--- src/rtl/periph_bus_arbiter_pkg.sv ---
// Shared peripheral-bus definitions: arbiter state encodings, default bus widths, master ids
// and the round-robin pick function used by periph_bus_arbiter.
package periph_bus_arbiter_pkg;

    localparam int PERIPH_AW = 8;
    localparam int PERIPH_DW = 16;

    localparam logic [1:0] ARB_IDLE   = 2'd0;
    localparam logic [1:0] ARB_GRANT0 = 2'd1;
    localparam logic [1:0] ARB_GRANT1 = 2'd2;

    localparam logic MASTER_CPU = 1'b0;
    localparam logic MASTER_DMA = 1'b1;

    // Grant target from IDLE; on contention the master that was not served last wins.
    function automatic logic [1:0] arb_pick(input logic req0, input logic req1, input logic last);
        logic [1:0] pick;
        case ({req0, req1})
            2'b10:   pick = ARB_GRANT0;
            2'b01:   pick = ARB_GRANT1;
            2'b11:   pick = (last == MASTER_DMA) ? ARB_GRANT0 : ARB_GRANT1;
            default: pick = ARB_IDLE;
        endcase
        return pick;
    endfunction

endpackage

--- src/rtl/periph_bus_arbiter_timeout_ctr.sv ---
// GRANT-phase watchdog for periph_bus_arbiter: counts un-acked grant cycles and flags expiry.
// Only instantiated when ARB_TIMEOUT_EN is defined.
module arb_timeout_ctr #(
    parameter int TIMEOUT_CYCLES = 15,
    parameter int TW             = 4
) (
    input  logic clk,
    input  logic rst,
    input  logic clear,
    input  logic count_en,
    output logic expired
);

    logic [TW-1:0] count_r;

    assign expired = (count_r == TW'(TIMEOUT_CYCLES - 1));

    // Cleared outside GRANT so every grant starts at zero; holds once expired.
    always_ff @(posedge clk) begin
        if (rst) begin
            count_r <= {TW{1'b0}};
        end else if (clear) begin
            count_r <= {TW{1'b0}};
        end else if (count_en && !expired) begin
            count_r <= count_r + {{(TW-1){1'b0}}, 1'b1};
        end else begin
            count_r <= count_r;
        end
    end

endmodule

--- src/rtl/periph_bus_arbiter.sv ---
// Two-master round-robin arbiter for the peripheral bus (M0 = cpu, M1 = dma), one transfer per grant.
// Optional GRANT timeout enabled by defining ARB_TIMEOUT_EN.
import periph_bus_arbiter_pkg::*;

module periph_bus_arbiter #(
    parameter int AW             = PERIPH_AW,
    parameter int DW             = PERIPH_DW,
    parameter int TIMEOUT_CYCLES = 15
) (
    input  logic          clk,
    input  logic          rst,
    input  logic          m0_req,
    input  logic          m0_we,
    input  logic [AW-1:0] m0_addr,
    input  logic [DW-1:0] m0_wdata,
    output logic [DW-1:0] m0_rdata,
    output logic          m0_ack,
    output logic          m0_err,
    input  logic          m1_req,
    input  logic          m1_we,
    input  logic [AW-1:0] m1_addr,
    input  logic [DW-1:0] m1_wdata,
    output logic [DW-1:0] m1_rdata,
    output logic          m1_ack,
    output logic          m1_err,
    output logic          s_sel,
    output logic          s_we,
    output logic [AW-1:0] s_addr,
    output logic [DW-1:0] s_wdata,
    input  logic [DW-1:0] s_rdata,
    input  logic          s_ack
);

    logic [1:0] state_r;
    logic [1:0] state_nxt_s;
    logic       last_r;
    logic       last_nxt_s;
    logic       gnt0_s;
    logic       gnt1_s;
    logic       expire_s;
    logic       tmo0_s;
    logic       tmo1_s;

    assign gnt0_s = (state_r == ARB_GRANT0);
    assign gnt1_s = (state_r == ARB_GRANT1);

`ifdef ARB_TIMEOUT_EN
    arb_timeout_ctr #(
        .TIMEOUT_CYCLES (TIMEOUT_CYCLES),
        .TW             (4)
    ) u_timeout_ctr (
        .clk      (clk),
        .rst      (rst),
        .clear    (!(gnt0_s || gnt1_s)),
        .count_en ((gnt0_s || gnt1_s) && !s_ack),
        .expired  (expire_s)
    );

    // A slave ack in the expiry cycle wins; a withdrawn request aborts silently instead.
    assign tmo0_s = gnt0_s && expire_s && !s_ack && m0_req;
    assign tmo1_s = gnt1_s && expire_s && !s_ack && m1_req;
    assign m0_err = tmo0_s;
    assign m1_err = tmo1_s;
`else
    assign expire_s = 1'b0;
    assign tmo0_s   = expire_s;
    assign tmo1_s   = expire_s;
    assign m0_err   = 1'b0;
    assign m1_err   = 1'b0;
`endif

    // Next-state and last-granted tracking.
    always_comb begin
        state_nxt_s = state_r;
        last_nxt_s  = last_r;
        case (state_r)
            ARB_IDLE: begin
                state_nxt_s = arb_pick(m0_req, m1_req, last_r);
            end
            ARB_GRANT0: begin
                if (s_ack || tmo0_s) begin
                    state_nxt_s = ARB_IDLE;
                    last_nxt_s  = MASTER_CPU;
                end else if (!m0_req) begin
                    state_nxt_s = ARB_IDLE;
                end else begin
                    state_nxt_s = ARB_GRANT0;
                end
            end
            ARB_GRANT1: begin
                if (s_ack || tmo1_s) begin
                    state_nxt_s = ARB_IDLE;
                    last_nxt_s  = MASTER_DMA;
                end else if (!m1_req) begin
                    state_nxt_s = ARB_IDLE;
                end else begin
                    state_nxt_s = ARB_GRANT1;
                end
            end
            default: begin
                state_nxt_s = ARB_IDLE;
            end
        endcase
    end

    // State registers; reset leaves M1 as last so M0 takes the first contention.
    always_ff @(posedge clk) begin
        if (rst) begin
            state_r <= ARB_IDLE;
            last_r  <= MASTER_DMA;
        end else begin
            state_r <= state_nxt_s;
            last_r  <= last_nxt_s;
        end
    end

    // Slave-side request mux; everything reads as zero while no grant is active.
    always_comb begin
        s_sel   = 1'b0;
        s_we    = 1'b0;
        s_addr  = {AW{1'b0}};
        s_wdata = {DW{1'b0}};
        if (gnt0_s) begin
            s_sel   = 1'b1;
            s_we    = m0_we;
            s_addr  = m0_addr;
            s_wdata = m0_wdata;
        end else if (gnt1_s) begin
            s_sel   = 1'b1;
            s_we    = m1_we;
            s_addr  = m1_addr;
            s_wdata = m1_wdata;
        end else begin
            s_sel   = 1'b0;
        end
    end

    // Master-side response demux; a timed-out transfer returns zero data.
    always_comb begin
        m0_ack   = 1'b0;
        m1_ack   = 1'b0;
        m0_rdata = {DW{1'b0}};
        m1_rdata = {DW{1'b0}};
        if (gnt0_s) begin
            m0_ack   = s_ack || tmo0_s;
            m0_rdata = tmo0_s ? {DW{1'b0}} : s_rdata;
        end else if (gnt1_s) begin
            m1_ack   = s_ack || tmo1_s;
            m1_rdata = tmo1_s ? {DW{1'b0}} : s_rdata;
        end else begin
            m0_ack   = 1'b0;
        end
    end

endmodule

--- config.mk ---
export PLATFORM = ihp-sg13g2
export DESIGN_NAME = periph_bus_arbiter
export DESIGN_NICKNAME = d
export VERILOG_FILES = /design/src/rtl/periph_bus_arbiter_pkg.sv /design/src/rtl/periph_bus_arbiter_timeout_ctr.sv /design/src/rtl/periph_bus_arbiter.sv
export SDC_FILE = /design/constraint.sdc
export NUM_CORES = 1
export LEC_CHECK = 0
export BUFFER_PORTS_ARGS = -buffer_cell sg13g2_buf_2
export CORE_MARGIN = 20
export CORE_UTILIZATION = 29
export CTS_BUF_LIST = sg13g2_buf_4
export CTS_CLUSTER_DIAMETER = 200
export CTS_CLUSTER_SIZE = 8
export DETAILED_ROUTE_END_ITERATION = 16
export PLACE_DENSITY = 0.79
export SLEW_MARGIN = 20
export SYNTH_ARGS = -nofsm -noshare
export SYNTH_HDL_FRONTEND = slang
export SYNTH_SLANG_ARGS = --single-unit
--- constraint.sdc ---
create_clock -name clk -period 0.8 [get_ports clk]
set_input_delay 0.04 -clock clk [delete_from_list [all_inputs] [get_ports clk]]
set_output_delay 0.04 -clock clk [all_outputs]
set_load 0.01 [all_outputs]
==> flow_metrics.env, run 1 <==
export IMPL_mostFrequentLayoutCells="buf_2 (132), and2_1 (34), inv_1 (28)"
export IMPL_drt_total_wl_um=6621
export IMPL_critPathArrivalTime_ns=0.89
export IMPL_routedWlPerCell_um=24.71
export IMPL_start_util=0.3075
export IMPL_io_pins=133
export IMPL_worst_setup_path_type="flip-flop to output pin"
export IMPL_placed_cell_area_sq_um=2457
export IMPL_critPathRequiredTime_ns=0.76
export IMPL_synth_ff_type="dfrbpq_1"
export IMPL_max_freq_mhz=1076
export IMPL_numCtsBuffers=3
export IMPL_multi_input_area_sq_um=713.1
export IMPL_final_setup_tns_ns=-4.978
export IMPL_route_antenna_remaining_nets=0
export IMPL_fp_dieW_um=107.9
export IMPL_finalSetupViolCount=60
export IMPL_grt_use_total=0.07212
export IMPL_diodes=0
export IMPL_worst_setup_path_end_kind="output pin"
export IMPL_core_area_sq_um=4349
export IMPL_netlist_area_sq_um=1337
export IMPL_hp_class="primary input to flip-flop"
export IMPL_antenna_found_initial=0
export IMPL_yosysWarnings=1
export IMPL_io_buffers=130
export IMPL_final_cells=268
export IMPL_ctsHoldBuffers=0
export IMPL_fp_dieH_um=107.9
export IMPL_netlist_instances=116
export IMPL_tap_cells=0
export IMPL_vias=1196
export IMPL_tightest_slew_ns=0.1088
export IMPL_drive_gt1_frac=0.5858
export IMPL_die_area_sq_um=11640
export IMPL_slew_headroom=0.9566
export IMPL_cts_reportedPaths_clkPinSlew_ns=0.03
export IMPL_cts_tree="done"
export IMPL_hold_viol=0
export IMPL_syn_avg_cell_area_sq_um=11.53
export IMPL_firstDrtPassIters=4
export IMPL_post_route_cell_area_sq_um=2856
export IMPL_fin_nets=340
export IMPL_worstSkewPairLatency_ns=0.16
export IMPL_synth_seq_area_share=0.1100
export IMPL_drv_fanout=0
export IMPL_grt_pass1_vias=1206
export IMPL_netlist_area_leader_share=0.2308
export IMPL_drv_slew=0
export IMPL_rsz0062_at_grt="true"
export IMPL_yosys_area_top_type="and2_1"
export IMPL_final_setup_worst_slack_ns=-0.1298
export IMPL_clk_path_buf_depth=2
export IMPL_grt_max_degree=9
export IMPL_dpl_hpwl_um=5644
export IMPL_cts_root_buf="buf_4"
export IMPL_first_iter_violations=43
export IMPL_cts_sinks=3
export IMPL_cap_viol_max_count=0
export IMPL_ys_ff_latch=3
export IMPL_hold_ws_ns=0.03647
export IMPL_power_density_nw_per_um2=343.0
export IMPL_final_common_cell="buf_2"
export IMPL_utilization=0.6567
export IMPL_fin_crit_sh=1.162
export IMPL_viasPerCell=4.463
export IMPL_drc=0
export IMPL_worstPathMaxFanout=8
export IMPL_finClkSkew_ns=0.001678
export IMPL_cts_max_level=1
export IMPL_start_kind="flip-flop"
export IMPL_num_rows=17
export IMPL_p_leak_nw=125.0
export IMPL_seqCellArea_sq_um=150.6
export IMPL_failed_checks="negative setup slack"
export IMPL_grt_overflow=0
export IMPL_gp_congestion=0.6209
export IMPL_fillers=244
export IMPL_ir_drop_mv=4.394
export IMPL_yosys_top_cells_area="and2_1 (23%), a22oi_1 (20%), buf_8 (12%), dfrbpq_1 (11%), inv_1 (11%)"
export IMPL_dp_cells=256
export IMPL_area_growth_pct=113.6
export IMPL_ys_types=19
export IMPL_grt_pass1_wl_um=8884
export IMPL_status="complete, but fails checks"
export IMPL_period_needed_ns=0.9298
-- registers in the layout (all words and copies together), names as in the netlist --
signal / flops
state_r: 2
last_r: 1
-- final cells by class --
type                       count  share of cell area
clock buffer                   3             0.01525
clock inverter                 1            0.001906
inverter                      27             0.05146
multi-input combinational     72              0.2497
sequential                     3             0.05273
tie                            5             0.01271
timing repair buffer         157              0.6163
-- per-layer routing --
layer | routed length, um | share of wire | track usage | up-vias
Metal5 | 0 | 0 | 0 | -
Metal4 | 28 | 0.0042 | 0 | 0
Metal3 | 3120 | 0.47 | 0.1192 | 6
Metal2 | 3472 | 0.52 | 0.1760 | 519
Metal1 | - | - | - | 671
-- cells in the mapped netlist, types with 2 or more instances --
cell type / count
buf_8: 7
a221oi_1: 2
buf_16: 3
dfrbpq_1: 3
inv_1: 27
a21oi_1: 2
buf_1: 2
a22oi_1: 25
nor2b_2: 2
and2_1: 34
-- final timing paths --
check | startpoint | end | slack [ns] | cells after the start
worst min register to register | last_r$_SDFFE_PP1P_ | state_r[1]$_SDFF_PP0_ | 0.32 | 1
worst min-delay path | m1_req | state_r[0]$_SDFF_PP0_ | 0.04 | 2
worst max-delay path | state_r[1]$_SDFF_PP0_ | s_addr[1] | -0.13 | 6
worst max register to register | state_r[1]$_SDFF_PP0_ | last_r$_SDFFE_PP1P_ | 0.08 | 5
-- what timing repair did --
action / in CTS / in global routing
hold endpoints to repair: 0 / 0
setup buffers: 5 / 4
gates resized for setup: 25 / 6
pin swaps: 40 / 9
setup endpoints to repair: 60 / 61
-- metrics by stage --
stage                     power (mW)  worst slack [ns]
final                         0.9797           -0.1298
after global routing           1.042           -0.1882
after CTS                     0.9582           -0.1151
after detailed placement      0.6809          -0.01685
after global placement        0.6736         0.0009494
after floorplan               0.4540            0.1285
-- critical path, stage by stage (launching register included) --
cell	delay, ns
dfrbpq_2	0.19
nor2b_2	0.15
buf_8	0.12
buf_8	0.08
a22oi_1	0.07
inv_1	0.04
buf_2	0.09
-- cell families (layout without fill, tap and decap cells) --
kind of cell | count (synthesis) | after routing | share of synthesized area
simple gates | 42 | 42 | 0.2879
flops | 3 | 3 | 0.1100
other cells | 2 | 5 | 0.01086
compound gates | 30 | 30 | 0.2451
buf+inv | 39 | 188 | 0.3462
-- power by group --
part	internal, mW	total (mW)	switching [mW]
combinational	0.343	0.568	0.225
sequential	0.210	0.215	0.00470
clock	0.140	0.197	0.0569
total	0.693	0.980	0.286
(Power assumes the default switching activity.)
==> run 2, diff against run 1 <==
Settings changed: CORE_UTILIZATION 29 to 30, PLACE_DENSITY 0.79 to 0.78.
Clock period 0.8 ns to 0.98 ns, I/O delays scaled along.
==> run 2 against run 1 <==
  * The flow now finishes without violations
  * Register-to-register slack better by 0.23 ns
  * Combinational power is 29% lower
  * Setup slack better by 0.18 ns
  * Non-clock buffer count is 6 lower
  * Global-route usage is 0.21 points higher
  * Routed wire length is 1.3% higher
  * Clock power is 18% lower
==> flow_metrics.env, run 2 (synthesis gave the netlist of run 1 again) <==
export IMPL_status="finished clean"
export IMPL_core_area_sq_um=4006
export IMPL_slew_headroom=0.9585
export IMPL_diodes=0
export IMPL_path_buf_inv=4
export IMPL_io_buffers=130
export IMPL_area_growth_pct=92.54
export IMPL_fin_nets=334
export IMPL_drive_gt1_frac=0.5763
export IMPL_viasPerCell=4.511
export IMPL_critPathArrivalTime_ns=0.88
export IMPL_num_rows=16
export IMPL_power_density_nw_per_um2=287.5
export IMPL_firstDrtPassIters=4
export IMPL_cp_cell_sequence="nor2b_2, buf_8, buf_8, a22oi_1, inv_1, buf_2"
export IMPL_fp_dieW_um=106.8
export IMPL_timing_rr_end="state_r[0]$_SDFF_PP0_"
export IMPL_max_stage_delay_ns=0.20
export IMPL_max_freq_mhz=1073
export IMPL_largest_reg_flops=2
export IMPL_tightest_slew_ns=0.1040
export IMPL_worst_setup_path_end_kind="output pin"
export IMPL_r2r_start="state_r[1]$_SDFF_PP0_"
export IMPL_grt_use_total=0.07427
export IMPL_hp_class="primary input to flip-flop"
export IMPL_fp_dieH_um=106.8
export IMPL_die_area_sq_um=11400
export IMPL_grt_pass1_vias=1083
export IMPL_grt_overflow=0
export IMPL_worstSkewPairLatency_ns=0.16
export IMPL_clk_path_buf_depth=2
export IMPL_route_antenna_remaining_nets=0
export IMPL_drv_fanout=0
export IMPL_mostFrequentLayoutCells="buf_2 (135), and2_1 (34), inv_1 (28)"
export IMPL_antenna_found_initial=0
export IMPL_cts_root_buf="buf_4"
export IMPL_drv_slew=0
export IMPL_top_register="state_r"
export IMPL_worst_setup_path_type="flip-flop to output pin"
export IMPL_drt_total_wl_um=6707
export IMPL_gp_congestion=0.6250
export IMPL_slowest_stage="dfrbpq_2"
export IMPL_cts_reportedPaths_clkPinSlew_ns=0.03
export IMPL_fin_total_pwr_mw=0.7401
export IMPL_io_pins=133
export IMPL_reg_top3="state_r (2), last_r (1)"
export IMPL_cts_max_level=1
export IMPL_cap_viol_max_count=0
export IMPL_ctsHoldBuffers=0
export IMPL_post_route_cell_area_sq_um=2575
export IMPL_cpMostUsedCell="buf_8"
export IMPL_hold_ws_ns=0.04292
export IMPL_fin_crit_sh=0.9514
export IMPL_holdCritStartpoint="m1_req"
export IMPL_hold_viol=0
export IMPL_tap_cells=0
export IMPL_ir_drop_mv=3.295
export IMPL_placed_cell_area_sq_um=2330
export IMPL_cts_sinks=3
export IMPL_hold_path_cell_count=2
export IMPL_start_util=0.3338
export IMPL_holdPathEnd="state_r[0]$_SDFF_PP0_"
export IMPL_routedWlPerCell_um=25.60
export IMPL_reg2reg_setup_slack_ns=0.31
export IMPL_numCtsBuffers=3
export IMPL_dp_cells=250
export IMPL_final_cells=262
export IMPL_period_needed_ns=0.9324
export IMPL_reg2reg_depth=4
export IMPL_final_common_cell="buf_2"
export IMPL_critical_path_top_delay_family="buffers and inverters"
export IMPL_cts_tree="done"
export IMPL_grt_max_degree=9
export IMPL_p_leak_nw=111.4
export IMPL_first_iter_violations=64
export IMPL_worstPathMaxFanout=8
export IMPL_critPathRequiredTime_ns=0.93
export IMPL_drc=0
export IMPL_vias=1182
export IMPL_finalSetupViolCount=0
export IMPL_finClkSkew_ns=0.002025
export IMPL_start_kind="flip-flop"
export IMPL_dpl_hpwl_um=5914
export IMPL_grt_pass1_wl_um=8690
export IMPL_rsz0062_at_grt="true"
[run 2: metal layers]
layer | track usage | routed length, um | share of wire
Metal2 | 0.1650 | 3201 | 0.48
Metal3 | 0.1350 | 3462 | 0.52
Metal4 | 0 | 43 | 0.0064
Metal5 | 0 | 0 | 0
[run 2: cell type report]
cell class,count,area [sq um]
timing repair buffer,151,1479
fill,235,1432
multi-input combinational,72,713.1
inverter,27,147.0
clock inverter,1,5.443
sequential,3,150.6
tie,5,36.29
clock buffer,3,43.55
[run 2: power breakdown]
group	switching [mW]	internal (mW)
combinational	0.176	0.227
clock	0.0463	0.114
sequential	0.00511	0.172
total	0.227	0.513
[run 2: repair_timing]
| item | in CTS | in global routing |
|---|---|---|
| endpoints found under the setup margin | 52 | 38 |
| resized for setup | 17 | 7 |
| setup buffers | 2 | 6 |
[run 2: worst max path at each step]
stage                          startpoint  cells past startpoint    endpoint  slack [ns]
floorplan           state_r[1]$_SDFF_PP0_                      5   s_addr[0]        0.30
global placement    state_r[0]$_SDFF_PP0_                      6  s_wdata[1]        0.11
detailed placement  state_r[1]$_SDFF_PP0_                      5   s_addr[7]        0.08
CTS                 state_r[0]$_SDFF_PP0_                      6   s_addr[7]        0.01
global route        state_r[1]$_SDFF_PP0_                      6  s_wdata[5]       -0.02
finish              state_r[0]$_SDFF_PP0_                      6  s_wdata[9]        0.05
[run 2: through the flow]
step	setup TNS [ns]	worst slack, ns	util
final	0	0.04761	0.6427
after CTS	0	0.01400	0.6187
after global routing	-0.1069	-0.02150	0.6427
after detailed placement	0	0.07820	0.5815
after global placement	0	0.1143	0.5815
after floorplan	0	0.2995	-
==> run 3, diff against run 2 <==
Clock period 0.98 ns to 1.1 ns, I/O delays scaled along.
==> run 3 against run 2 <==
  * Sequential power fell by 12%
  * Non-clock buffer count shrank 7
  * Critical path depth fell by 1
==> flow_metrics.env, run 3 (synthesis gave the netlist of run 1 again) <==
export IMPL_status="finished clean"
export IMPL_drv_slew=0
export IMPL_final_setup_tns_ns=0
export IMPL_holdPathEnd="state_r[0]$_SDFF_PP0_"
export IMPL_grt_max_degree=9
export IMPL_dp_cells=250
export IMPL_worstPathMaxFanout=8
export IMPL_power_density_nw_per_um2=257.3
export IMPL_io_pins=133
export IMPL_critPathRequiredTime_ns=1.04
export IMPL_ctsHoldBuffers=0
export IMPL_wl_metal2_um=3038
export IMPL_cts_max_level=1
export IMPL_die_area_sq_um=11400
export IMPL_fillers=262
export IMPL_io_buffers=130
export IMPL_hold_viol=0
export IMPL_slew_headroom=0.9402
export IMPL_grt_pass1_wl_um=8618
export IMPL_cap_viol_max_count=0
export IMPL_cts_tree="done"
export IMPL_timing_rr_end="state_r[0]$_SDFF_PP0_"
export IMPL_fin_nets=327
export IMPL_area_growth_pct=78.43
export IMPL_p_leak_nw=113.4
export IMPL_grt_pass1_vias=1136
export IMPL_ir_drop_mv=4.651
export IMPL_critPathArrivalTime_ns=0.97
export IMPL_diodes=0
export IMPL_placed_cell_area_sq_um=2317
export IMPL_hold_path_cell_count=2
export IMPL_finClkSkew_ns=0.001212
export IMPL_num_rows=16
export IMPL_path_buf_inv=3
export IMPL_worstSkewPairLatency_ns=0.15
export IMPL_post_route_cell_area_sq_um=2386
export IMPL_firstDrtPassIters=4
export IMPL_metal3WireLength_um=3474
export IMPL_reg2reg_setup_slack_ns=0.47
export IMPL_start_kind="flip-flop"
export IMPL_fp_dieH_um=106.8
export IMPL_core_area_sq_um=4006
export IMPL_top_layer="Metal4"
export IMPL_max_stage_delay_ns=0.22
export IMPL_cp_cell_sequence="nor2b_2, buf_1, a22oi_1, inv_1, buf_2"
export IMPL_drt_total_wl_um=6527
export IMPL_cts_root_buf="buf_4"
export IMPL_worst_setup_path_type="flip-flop to output pin"
export IMPL_period_needed_ns=1.021
export IMPL_tap_cells=0
export IMPL_route_antenna_remaining_nets=0
export IMPL_reg_top3="state_r (2), last_r (1)"
export IMPL_fin_total_pwr_mw=0.6139
export IMPL_drv_fanout=0
export IMPL_start_util=0.3338
export IMPL_gp_congestion=0.6239
export IMPL_grt_overflow=0
export IMPL_viasPerCell=4.592
export IMPL_routedWlPerCell_um=25.60
export IMPL_finalSetupViolCount=0
export IMPL_fp_dieW_um=106.8
export IMPL_slowest_stage="dfrbpq_1"
export IMPL_max_freq_mhz=979.4
export IMPL_holdCritStartpoint="m1_req"
export IMPL_final_cells=255
export IMPL_fin_crit_sh=0.9282
export IMPL_worst_setup_path_end_kind="output pin"
export IMPL_dpl_hpwl_um=5980
export IMPL_mostFrequentLayoutCells="buf_2 (137), and2_1 (34), inv_1 (28)"
export IMPL_largest_reg_flops=2
export IMPL_drive_gt1_frac=0.5569
export IMPL_reg2reg_depth=3
export IMPL_r2r_start="state_r[1]$_SDFF_PP0_"
export IMPL_cts_reportedPaths_clkPinSlew_ns=0.03
export IMPL_numCtsBuffers=3
export IMPL_first_iter_violations=34
export IMPL_grt_use_total=0.07323
export IMPL_top_register="state_r"
export IMPL_tightest_slew_ns=0.1500
export IMPL_rsz0062_at_grt="true"
export IMPL_hp_class="primary input to flip-flop"
export IMPL_vias=1171
export IMPL_metal4_length_um=14
export IMPL_final_common_cell="buf_2"
export IMPL_clk_path_buf_depth=2
export IMPL_cts_sinks=3
export IMPL_antenna_found_initial=0
export IMPL_drc=0
export IMPL_critical_path_top_delay_family="buffers and inverters"
-- run 3: changes by cell type in the layout (fill, tap and decap cells not counted) --
cell      before  now
buf_4          4    3
dfrbpq_1       1    3
buf_8          8    0
buf_2        135  137
dfrbpq_2       2    0
-- run 3: power breakdown --
part	switching (mW)	internal, mW	total (mW)
logic	0.149	0.169	0.318
clock network	0.0374	0.102	0.139
registers	0.00496	0.151	0.156
total	0.191	0.422	0.614
-- run 3: metrics by stage --
| stage | setup WS, ns | hold slack, ns | util |
|---|---|---|---|
| floorplan | 0.4135 | 0.1318 | - |
| global placement | 0.1951 | 0.2156 | 0.5784 |
| detailed placement | 0.1962 | 0.2190 | 0.5784 |
| CTS | 0.02702 | 0.05614 | 0.5906 |
| global route | -0.01172 | 0.06399 | 0.5956 |
| finish | 0.07902 | 0.05549 | 0.5956 |
-- run 3: layer usage --
metal   global-route usage  up-vias
Metal3              0.1373        8
Metal4                   0        0
Metal1                   -      642
Metal2              0.1572      521
Metal5                   0        -
-- run 3: layout make-up --
type / count / area [sq um] / area share
timing repair buffer: 144 / 1294 / 0.5422
multi-input combinational: 72 / 713.1 / 0.2989
clock inverter: 1 / 5.443 / 0.002281
inverter: 27 / 147.0 / 0.06160
clock buffer: 3 / 43.55 / 0.01825
sequential: 3 / 147.0 / 0.06160
tie: 5 / 36.29 / 0.01521
-- run 3: worst max-delay path by stage --
| stage | from | to | depth (start not counted) |
|---|---|---|---|
| global placement | state_r[1]$_SDFF_PP0_ | s_addr[6] | 5 |
| floorplan | state_r[1]$_SDFF_PP0_ | s_addr[0] | 5 |
| CTS | state_r[0]$_SDFF_PP0_ | m0_rdata[3] | 5 |
| global route | state_r[1]$_SDFF_PP0_ | s_wdata[11] | 5 |
| finish | state_r[0]$_SDFF_PP0_ | s_addr[3] | 5 |
| detailed placement | state_r[1]$_SDFF_PP0_ | s_wdata[5] | 5 |
-- run 3: timing repair --
action,in CTS,in global routing
gates resized for setup,0,7
setup buffers,0,1
setup endpoints to repair,0,39
